$ cat src/rtl/counter_ecc_pkg.sv
// rtl/counter_ecc_pkg.sv - Hamming helpers, bounds and syndrome classes; HAMMING_SECDED_EN adds an overall-parity bit
package counter_ecc_pkg;

    localparam int MIN_WIDTH = 2;
    localparam int MAX_WIDTH = 16;
    localparam int MAX_P     = 5;
    localparam int MAX_CW    = MAX_WIDTH + MAX_P + 1;

`ifdef HAMMING_SECDED_EN
    localparam int SECDED_BITS = 1;
`else
    localparam int SECDED_BITS = 0;
`endif

    typedef enum logic [1:0] {SYN_NONE, SYN_CORR, SYN_UNCORR} syn_class_e;

    // Smallest p with 2**p >= width+p+1 (descending scan leaves the smallest)
    function automatic int calc_parity_bits(input int width);
        int result;
        result = MAX_P;
        for (int p = MAX_P; p >= 1; p--) begin
            if ((1 << p) >= width + p + 1) result = p;
        end
        return result;
    endfunction

    function automatic int calc_cw(input int width);
        return width + calc_parity_bits(width) + SECDED_BITS;
    endfunction

    // Hamming position (1-based) of data bit idx: the idx-th non power-of-two position
    function automatic int ham_pos(input int idx);
        int n;
        int result;
        n      = 0;
        result = 0;
        for (int pos = 1; pos <= MAX_CW; pos++) begin
            if ((pos & (pos - 1)) != 0) begin
                if (n == idx) result = pos;
                n++;
            end
        end
        return result;
    endfunction

    // Codeword bit (pos-1) holds Hamming position pos; overall parity sits above position width+p
    function automatic logic [MAX_CW-1:0] ham_encode(input logic [MAX_WIDTH-1:0] data, input int width);
        logic [MAX_CW-1:0] cw;
        logic [MAX_CW-1:0] mask;
        int p;
        int n;
        cw = '0;
        p  = calc_parity_bits(width);
        n  = width + p;
        for (int i = 0; i < MAX_WIDTH; i++) begin
            if (i < width && data[i]) cw = cw | (MAX_CW'(1) << (ham_pos(i) - 1));
        end
        for (int k = 0; k < MAX_P; k++) begin
            if (k < p) begin
                mask = '0;
                for (int pos = 1; pos <= MAX_CW; pos++) begin
                    if (pos <= n && (pos & (1 << k)) != 0) mask = mask | (MAX_CW'(1) << (pos - 1));
                end
                if (^(cw & mask)) cw = cw | (MAX_CW'(1) << ((1 << k) - 1));
            end
        end
        if (SECDED_BITS != 0 && (^cw)) cw = cw | (MAX_CW'(1) << n);
        return cw;
    endfunction

endpackage

$ cat src/rtl/hamming_updown_counter_if.sv
// rtl/hamming_updown_counter_if.sv - control, fault-injection and status bundle of the ECC counter
interface hamming_updown_counter_if #(
    parameter int WIDTH    = 3,
    parameter int ERRCNT_W = 8
);
    localparam int P  = counter_ecc_pkg::calc_parity_bits(WIDTH);
    localparam int CW = counter_ecc_pkg::calc_cw(WIDTH);

    logic                enable;
    logic                up_down;
    logic                load;
    logic [WIDTH-1:0]    load_value;
    logic [CW-1:0]       fault_set;
    logic [CW-1:0]       fault_clr;
    logic [WIDTH-1:0]    count;
    logic [P-1:0]        syndrome;
    logic                err_corr;
    logic                err_uncorr;
    logic                wrap;
    logic [ERRCNT_W-1:0] err_cnt;

    modport master (
        output enable, up_down, load, load_value, fault_set, fault_clr,
        input  count, syndrome, err_corr, err_uncorr, wrap, err_cnt
    );

    modport slave (
        input  enable, up_down, load, load_value, fault_set, fault_clr,
        output count, syndrome, err_corr, err_uncorr, wrap, err_cnt
    );
endinterface

$ cat src/rtl/hamming_decoder.sv
// rtl/hamming_decoder.sv - combinational Hamming decode: codeword -> corrected data, syndrome, class
module hamming_decoder
    import counter_ecc_pkg::*;
#(
    parameter int WIDTH = 3
) (
    input  logic [calc_cw(WIDTH)-1:0]          i_code,
    output logic [WIDTH-1:0]                   o_data,
    output logic [calc_parity_bits(WIDTH)-1:0] o_syndrome,
    output syn_class_e                         o_class
);
    localparam int P = calc_parity_bits(WIDTH);
    localparam int N = WIDTH + P;

    logic [P-1:0] w_syn;
    logic         w_in_range;
    logic         w_flip;

    // Syndrome is the XOR of the indices of all set Hamming positions
    always_comb begin
        w_syn = '0;
        for (int pos = 1; pos <= N; pos++) begin
            if (i_code[pos-1]) w_syn = w_syn ^ P'(pos);
        end
    end

    assign w_in_range = (w_syn <= P'(N));
    assign o_syndrome = w_syn;

    // Classify the error; w_flip enables correcting the position named by the syndrome
    always_comb begin
        o_class = SYN_NONE;
        w_flip  = 1'b0;
`ifdef HAMMING_SECDED_EN
        if (^i_code) begin
            if (w_syn == '0) begin
                o_class = SYN_CORR;
            end else if (w_in_range) begin
                o_class = SYN_CORR;
                w_flip  = 1'b1;
            end else begin
                o_class = SYN_UNCORR;
            end
        end else if (w_syn != '0) begin
            o_class = SYN_UNCORR;
        end
`else
        if (w_syn != '0) begin
            if (w_in_range) begin
                o_class = SYN_CORR;
                w_flip  = 1'b1;
            end else begin
                o_class = SYN_UNCORR;
            end
        end
`endif
    end

    // Gather data positions, flipping the one the syndrome points at
    always_comb begin
        o_data = '0;
        for (int i = 0; i < WIDTH; i++) begin
            o_data[i] = i_code[ham_pos(i)-1] ^ (w_flip && (w_syn == P'(ham_pos(i))));
        end
    end

endmodule

$ cat src/rtl/hamming_updown_counter.sv
// rtl/hamming_updown_counter.sv - fault-tolerant up/down counter stored as a scrubbed Hamming codeword; HAMMING_SECDED_EN selects SECDED
module hamming_updown_counter
    import counter_ecc_pkg::*;
#(
    parameter int WIDTH     = 3,
    parameter int RESET_VAL = 0,
    parameter int ERRCNT_W  = 8
) (
    input  logic                  clock,
    input  logic                  reset,
    hamming_updown_counter_if.slave bus
);
    localparam int P  = calc_parity_bits(WIDTH);
    localparam int CW = calc_cw(WIDTH);
    localparam logic [WIDTH-1:0] W_MAX      = '1;
    localparam logic [CW-1:0]    RESET_CODE = CW'(ham_encode(MAX_WIDTH'(RESET_VAL), WIDTH));

    logic [CW-1:0]       r_code;
    logic [ERRCNT_W-1:0] r_err_cnt;
    logic [CW-1:0]       w_enc;
    logic [CW-1:0]       w_next_code;
    logic [CW-1:0]       w_fault_code;
    logic [WIDTH-1:0]    w_data;
    logic [WIDTH-1:0]    w_step;
    logic [WIDTH-1:0]    w_next_data;
    logic [P-1:0]        w_syn;
    syn_class_e          w_class;
    logic                w_corr;
    logic                w_uncorr;
    logic                w_step_en;
    logic                w_wrap;

    hamming_decoder #(.WIDTH(WIDTH)) u_decoder (
        .i_code     (r_code),
        .o_data     (w_data),
        .o_syndrome (w_syn),
        .o_class    (w_class)
    );

    assign w_corr    = (w_class == SYN_CORR);
    assign w_uncorr  = (w_class == SYN_UNCORR);
    assign w_step_en = bus.enable & ~bus.load & ~w_uncorr;
    assign w_step    = bus.up_down ? (w_data + 1'b1) : (w_data - 1'b1);
    assign w_wrap    = w_step_en & (bus.up_down ? (w_data == W_MAX) : (w_data == '0));

    // Next data from corrected value: load beats step beats hold
    always_comb begin
        w_next_data = w_data;
        if (bus.load) begin
            w_next_data = bus.load_value;
        end else if (w_step_en) begin
            w_next_data = w_step;
        end
    end

    assign w_enc = CW'(ham_encode(MAX_WIDTH'(w_next_data), WIDTH));
    // A frozen counter keeps its raw codeword so the uncorrectable state stays visible until load
    assign w_next_code  = (w_uncorr & ~bus.load) ? r_code : w_enc;
    assign w_fault_code = (w_next_code | bus.fault_set) & ~(bus.fault_clr & ~bus.fault_set);

    // Codeword register, rewritten every edge so stored errors are scrubbed
    always_ff @(posedge clock or posedge reset) begin
        if (reset) begin
            r_code <= RESET_CODE;
        end else begin
            r_code <= w_fault_code;
        end
    end

    // Saturating count of edges that saw a corrected error
    always_ff @(posedge clock or posedge reset) begin
        if (reset) begin
            r_err_cnt <= '0;
        end else if (w_corr && (r_err_cnt != '1)) begin
            r_err_cnt <= r_err_cnt + 1'b1;
        end
    end

    assign bus.count      = w_data;
    assign bus.syndrome   = w_syn;
    assign bus.err_corr   = w_corr;
    assign bus.err_uncorr = w_uncorr;
    assign bus.wrap       = w_wrap;
    assign bus.err_cnt    = r_err_cnt;

endmodule
$ cat src/flat_wrapper.sv
// flat-port wrapper written by rule: the top's interface ports become plain ports
module hamming_updown_counter_flat import counter_ecc_pkg::*;
#(
    parameter int WIDTH     = 3,
    parameter int RESET_VAL = 0,
    parameter int ERRCNT_W  = 8
)
  (clock, reset, bus_enable, bus_up_down, bus_load, bus_load_value, bus_fault_set, bus_fault_clr, bus_count, bus_syndrome, bus_err_corr, bus_err_uncorr, bus_wrap, bus_err_cnt);
  hamming_updown_counter_if #(.WIDTH(WIDTH), .ERRCNT_W(ERRCNT_W)) bus_i ();
  input  logic clock;
  input  logic reset;
  input wire logic [$bits(bus_i.enable)-1:0] bus_enable;
  input wire logic [$bits(bus_i.up_down)-1:0] bus_up_down;
  input wire logic [$bits(bus_i.load)-1:0] bus_load;
  input wire logic [$bits(bus_i.load_value)-1:0] bus_load_value;
  input wire logic [$bits(bus_i.fault_set)-1:0] bus_fault_set;
  input wire logic [$bits(bus_i.fault_clr)-1:0] bus_fault_clr;
  output wire logic [$bits(bus_i.count)-1:0] bus_count;
  output wire logic [$bits(bus_i.syndrome)-1:0] bus_syndrome;
  output wire logic [$bits(bus_i.err_corr)-1:0] bus_err_corr;
  output wire logic [$bits(bus_i.err_uncorr)-1:0] bus_err_uncorr;
  output wire logic [$bits(bus_i.wrap)-1:0] bus_wrap;
  output wire logic [$bits(bus_i.err_cnt)-1:0] bus_err_cnt;
  assign bus_i.enable = bus_enable;
  assign bus_i.up_down = bus_up_down;
  assign bus_i.load = bus_load;
  assign bus_i.load_value = bus_load_value;
  assign bus_i.fault_set = bus_fault_set;
  assign bus_i.fault_clr = bus_fault_clr;
  assign bus_count = bus_i.count;
  assign bus_syndrome = bus_i.syndrome;
  assign bus_err_corr = bus_i.err_corr;
  assign bus_err_uncorr = bus_i.err_uncorr;
  assign bus_wrap = bus_i.wrap;
  assign bus_err_cnt = bus_i.err_cnt;
  hamming_updown_counter #(.WIDTH(WIDTH), .RESET_VAL(RESET_VAL), .ERRCNT_W(ERRCNT_W)) u_core (.clock(clock), .reset(reset), .bus(bus_i));
endmodule
$ cat config.mk
export PLATFORM = ihp-sg13g2
export DESIGN_NAME = hamming_updown_counter_flat
export DESIGN_NICKNAME = d
export VERILOG_FILES = /design/src/rtl/counter_ecc_pkg.sv /design/src/rtl/hamming_updown_counter_if.sv /design/src/rtl/hamming_decoder.sv /design/src/rtl/hamming_updown_counter.sv /design/src/flat_wrapper.sv
export SDC_FILE = /design/constraint.sdc
export NUM_CORES = 1
export LEC_CHECK = 0
export BUFFER_PORTS_ARGS = -buffer_cell sg13g2_buf_2
export CAP_MARGIN = 25
export CORE_MARGIN = 25
export CORE_UTILIZATION = 45
export CTS_BUF_LIST = sg13g2_buf_4 sg13g2_buf_8 sg13g2_buf_16
export CTS_CLUSTER_DIAMETER = 50
export DETAILED_ROUTE_END_ITERATION = 16
export GPL_TIMING_DRIVEN = 0
export PLACE_DENSITY = 0.68
export SYNTH_ARGS = -nofsm -noshare
export SYNTH_HDL_FRONTEND = slang
export SYNTH_SLANG_ARGS = --single-unit
$ cat constraint.sdc
create_clock -name clock -period 1.81 [get_ports clock]
set_input_delay 0.362 -clock clock [delete_from_list [all_inputs] [get_ports clock]]
set_output_delay 0.362 -clock clock [all_outputs]
set_load 0.1 [all_outputs]
==> results.tsv, run 1 <==
metric	value	unit
numCtsBuffers	3	
ctsHtreeMaxLevel	1	
hold_class	flop to flop	
p_leak	136	nW
grt_first_pass_wirelength	8.55	mm
drc	0	
holdPathStages	1	
drt_first_pass_iters	4	
max_freq	0.549	GHz
ant_nets	0	
synth_area	2410	µm²
clock_path_buffers	2	
clock_latency	0.18	ns
avgSynthCellArea	14.2	µm²
clkSinkCount	14	
seq_area_frac_synth	28.5	%
ys_warn_count	1	
setup_ws	-0.0111	ns
num_rows	18	
start_util	48.8	%
nWellTaps	0	
cp.required	1.45	ns
io_buffers	35	
place_area	2800	µm²
critPathSlowestCell	dfrbpq_2	
crit_buf_inv	3	
reg2reg_depth	13	
violations	setup timing	
tightest_slew	0.223	ns
drv_fanout	0	
fin_setup_tns	-0.0111	ns
cpLargestDelayFamily	simple AND/OR/NAND/NOR gates	
drive_gt1_share	34.9	%
vias	1336	
start_kind	flop	
wl_metal4	109	µm
clkTransAtPathRegs	0.04	ns
gp_congestion	0.502	
grt_max_degree	9	
dieArea	15200	µm²
ys_top_cells_by_area	dfrbpq_1 (28%), xnor2_1 (6.6%), nand3_1 (5.3%), buf_8 (4.9%), a22oi_1 (4.1%)	
p_total	0.00211	W
final-setup-viol-count	1	
outcome	complete, but fails checks	
fin_util	63.1	%
vdd_ir_drop_max	7.68	mV
avgRoutedWirePerCell	23.7	µm
ys_ff_latch	14	
synth_ff_type	dfrbpq_1	
critPathMaxStageDelay	0.22	ns
wl_metal3	2.20	mm
clock-root-buffer	buf_4	
viasPerCell	5.83	
top_layer_used	Metal4	
rsz0062_at_grt	true	
yosysTopAreaCellShare	28.5	%
cts_tree	done	
hold_buffers	0	
endpoint_kind	primary output	
regToRegSetupSlack	0.09	ns
timing_hold_violations_final	0	
stdcell_area	3110	µm²
yosysUniqueCellTypes	33	
fillCellCount	276	
syn_to_final_growth	29.2	%
p_per_area	678	nW/µm²
finalClockSkew	0.00399	ns
die_h	123	µm
grtUsageTotal	4.78	%
relSlewSlack	91.1	%
crit_path_cell_trace	buf_16, buf_16, xnor2_1, xnor2_1, nor2b_2, mux2_2, or3_1, a21oi_2, buf_8	
grt_remaining_overflow	0	
die_width	123	µm
antenna_found_initial	0	
timing.final.crit_share	101	%
syn_nets	190	
drt-total-wl	5.43	mm
drv_cap	0	
seqCellArea	695	µm²
cp.arrival	1.46	ns
diodes	0	
cp_num_cells	9	
num-nets-final	250	
netlist_top_cells_count	dfrbpq_1 (14), nand3_1 (14), inv_1 (12)	
criticalPathCategory	flop to primary output	
first_iter_violations	119	
pin_count	37	
hold_ws	0.299	ns
wl_metal2	3.12	mm
synthCells	170	
dpl.hpwl	4.40	mm
slew_viol_final	0	
grt_pass1_vias	1349	
crit_fanout	8	
core-area	4930	µm²
synth_top_cell_by_area	dfrbpq_1	
fin_crit	1.82	ns
multi_input_area	1470	µm²
## cell families after synthesis
group,after synthesis,synth area share (%)
buf+inv,21,11.3
compound gates,29,12.5
mux,4,3.92
flops,14,28.5
simple gates,86,34.1
xor+xnor,16,9.65
## registers in the layout, summed over array words and instances, names as in the netlist
name                cells
u_core.bus.err_cnt      8
u_core.r_code           6
## repair_timing
item	CTS	global route
gates cloned	0	0
pin swaps	12	11
setup endpoints to repair	8	7
gates resized for setup	25	8
setup buffers	9	2
## per-layer routing
layer,up-vias,track usage [%]
Metal1,714,-
Metal2,597,13.0
Metal3,25,6.72
Metal4,0,0.119
Metal5,-,0
## metrics by stage
step | instances | setup WS, ns
2_1_floorplan | 170 | -0.737
3_3_place_gp | 205 | 0.0552
3_5_place_dp | 214 | -0.200
4_1_cts | 227 | -0.0288
5_1_grt | 229 | -0.0911
6_report | 229 | -0.0111
## final cells by class
cell class,count,share of cell area [%]
inverters,12,2.28
plain buffers,9,6.65
clock buffers,3,1.40
clock inverters,1,0.175
flip-flops and latches,14,22.3
repair buffers,55,19.9
multi-input cells,135,47.3
## worst paths after layout
| kind | startpoint | endpoint |
|---|---|---|
| max | u_core.r_code[1] | bus_wrap |
| min | u_core.bus.err_cnt[4] | u_core.bus.err_cnt[4] |
| min in group asynchronous | reset | u_core.r_code[0] |
| min reg2reg | u_core.bus.err_cnt[4] | u_core.bus.err_cnt[4] |
| max in group asynchronous | reset | u_core.r_code[2] |
| max reg2reg | u_core.r_code[3] | u_core.r_code[1] |
## where the power goes
part	switching, W	internal [W]
sequential	0.0000646	0.000555
combinational	0.000868	0.000497
clock	0.0000612	0.0000628
## cell usage in the layout (no fill, tap or decap), types with 7 or more instances in the layout
master and n:
buf_8 8, inv_1 10, and2_1 10, xnor2_1 11, a22oi_1 9, nor2_1 10
buf_4 10, nand2_1 8, nor2b_1 7, buf_1 10, dfrbpq_1 9, nand3_1 14
buf_2 36, o21ai_1 9
Power figures use the tool's default switching activity.
==> run 2: changes to the inputs <==
--- a/config.mk
+++ b/config.mk
@@ -8,12 +8,11 @@
 export BUFFER_PORTS_ARGS = -buffer_cell sg13g2_buf_2
 export CAP_MARGIN = 25
 export CORE_MARGIN = 25
-export CORE_UTILIZATION = 45
+export CORE_UTILIZATION = 42
 export CTS_BUF_LIST = sg13g2_buf_4 sg13g2_buf_8 sg13g2_buf_16
 export CTS_CLUSTER_DIAMETER = 50
 export DETAILED_ROUTE_END_ITERATION = 16
-export GPL_TIMING_DRIVEN = 0
-export PLACE_DENSITY = 0.68
+export RECOVER_POWER = 100
 export SYNTH_ARGS = -nofsm -noshare
 export SYNTH_HDL_FRONTEND = slang
 export SYNTH_SLANG_ARGS = --single-unit
==> results.tsv, run 2 (synthesis gave the netlist of run 1 again) <==
metric	value	unit	change
gr-usage-metal4	0.0294	%	-0.089 points
num_rows	19		+1
viasPerCell	6.02		+3.2%
reg2reg_depth	11		-2
p_leak	169	nW	+24%
regToRegSetupSlack	0.12	ns	+0.03 ns
r2r_end	u_core.r_code[1]		
vias	1397		+4.6%
grt_remaining_overflow	0		unchanged
timing.final.crit_share	99.3	%	-1.3 points
fin_crit	1.80	ns	-0.0235 ns
antenna_found_initial	0		unchanged
nWellTaps	0		unchanged
finalClockSkew	0.00717	ns	+0.00318 ns
vdd_ir_drop_max	3.11	mV	-60%
dp_cells	214		unchanged
drv_cap	0		unchanged
rsz0062_at_grt	true		
cts_tree	done		
drc	0		unchanged
place_area	2770	µm²	-1.1%
dieArea	15800	µm²	+4.2%
drive_gt1_share	25.4	%	-9.5 points
largest_reg_flops	8		unchanged
dpl_worst_slack	0.0809	ns	+0.281 ns
outcome	complete, no violations		
stdcell_area	2970	µm²	-4.5%
first_iter_violations	155		+30%
core-area	5380	µm²	+9.1%
timing_hold_violations_final	0		unchanged
p_per_area	685	nW/µm²	+1.1%
r2r-start	u_core.r_code[5]		
hold_class	flop to flop		
slew_viol_final	0		unchanged
min_from	u_core.bus.err_cnt[5]		
diodes	0		unchanged
fillCellCount	313		+13%
endpoint_kind	primary output		
die_width	126	µm	+2.1%
clock-root-buffer	buf_4		
clock_path_buffers	2		unchanged
start_kind	flop		
multi_input_area	1460	µm²	-0.74%
avgRoutedWirePerCell	23.7	µm	about the same
setup_ws	0.0124	ns	+0.0235 ns
pin_count	37		unchanged
num-nets-final	253		+1.2%
grtUsageTotal	4.63	%	-0.15 points
holdPathStages	1		unchanged
final-setup-viol-count	0		-1
hold_buffers	0		unchanged
clock_latency	0.18	ns	about the same
instances_no_fill	232		+1.3%
crit_fanout	7		-1
drt_first_pass_iters	4		unchanged
relSlewSlack	82.7	%	-8.4 points
final_cell_mix	buf_2 (32), buf_1 (28), nand3_1 (14), inv_1 (13), xnor2_1 (11)		
tightest_slew	0.435	ns	+0.212 ns
io_buffers	36		+2.9%
cp.required	1.45	ns	about the same
max_freq	0.556	GHz	+1.3%
ant_nets	0		unchanged
grt_max_degree	9		unchanged
numCtsBuffers	3		unchanged
criticalPathCategory	flop to primary output		
cp.arrival	1.44	ns	-0.02 ns
gr-max-usage-layer	Metal2		
start_util	44.8	%	-4.1 points
syn_to_final_growth	23.4	%	
ctsHtreeMaxLevel	1		unchanged
die_h	126	µm	+2.1%
metal2_usage	11.9	%	-1.1 points
dpl.hpwl	4.40	mm	-0.17%
grt_first_pass_wirelength	8.47	mm	-1.0%
grt_pass1_vias	1363		+1.0%
grt_util_metal3	7.17	%	+0.45 points
hold_ws	0.301	ns	+0.00150 ns
seqCellArea	695	µm²	unchanged
clkTransAtPathRegs	0.05	ns	about the same
mostFrequentLayoutCell	buf_2		
gp_congestion	0.515		+2.5%
hold_path_end	u_core.bus.err_cnt[5]		
clkSinkCount	14		unchanged
drv_fanout	0		unchanged
drt-total-wl	5.50	mm	+1.3%
[run 2: area by class of cell]
class	count	area share [%]
repair buffers	67	23.6
inverters	12	2.20
flip-flops and latches	14	23.4
clock buffers	3	1.47
multi-input cells	135	49.1
clock inverters	1	0.183
[run 2: routing by layer]
metal | share of wire, % | wire (µm)
Metal5 | 0 | 0
Metal4 | 5.7 | 315
Metal3 | 43 | 2360
Metal2 | 51 | 2830
[run 2: where the power goes]
group | switching, W | internal, W
combinational | 0.000851 | 0.000431
clock | 0.0000622 | 0.0000629
sequential | 0.0000737 | 0.000555
[run 2: timing repair]
action,CTS,global route
pin swaps,4,5
setup buffers,7,7
setup endpoints to repair,1,5
resized for setup,6,9
cloned,0,0
[run 2: critical path, stage by stage (launching register included)]
cell and delay (ns):
dfrbpq_2 0.23, buf_2 0.12, nand3b_1 0.08, nand3_1 0.08
and3_2 0.13, buf_1 0.09, or3_1 0.15, or3_1 0.17
a21oi_2 0.11, buf_16 0.12
[run 2: how the worst max path moves through the flow]
stage / from / end / slack, ns
2_1_floorplan: u_core.r_code[1] / bus_wrap / -0.74
3_3_place_gp: u_core.r_code[4] / u_core.r_code[0] / 0.13
3_5_place_dp: u_core.r_code[3] / u_core.r_code[1] / 0.08
4_1_cts: u_core.r_code[1] / bus_wrap / 0.007
5_1_grt: u_core.r_code[5] / bus_wrap / -0.07
6_report: u_core.r_code[3] / bus_wrap / 0.01
[run 2: metrics by stage]
| step | setup TNS, ns | util (%) | power [W] |
|---|---|---|---|
| detailed placement | 0 | 51.6 | 0.00188 |
| finish | 0 | 55.2 | 0.00204 |
| CTS | 0 | 53.7 | 0.00203 |
| global placement | 0 | 51.6 | 0.00185 |
| floorplan | -2.20 | - | 0.00163 |
| global route | -0.0699 | 55.2 | 0.00214 |
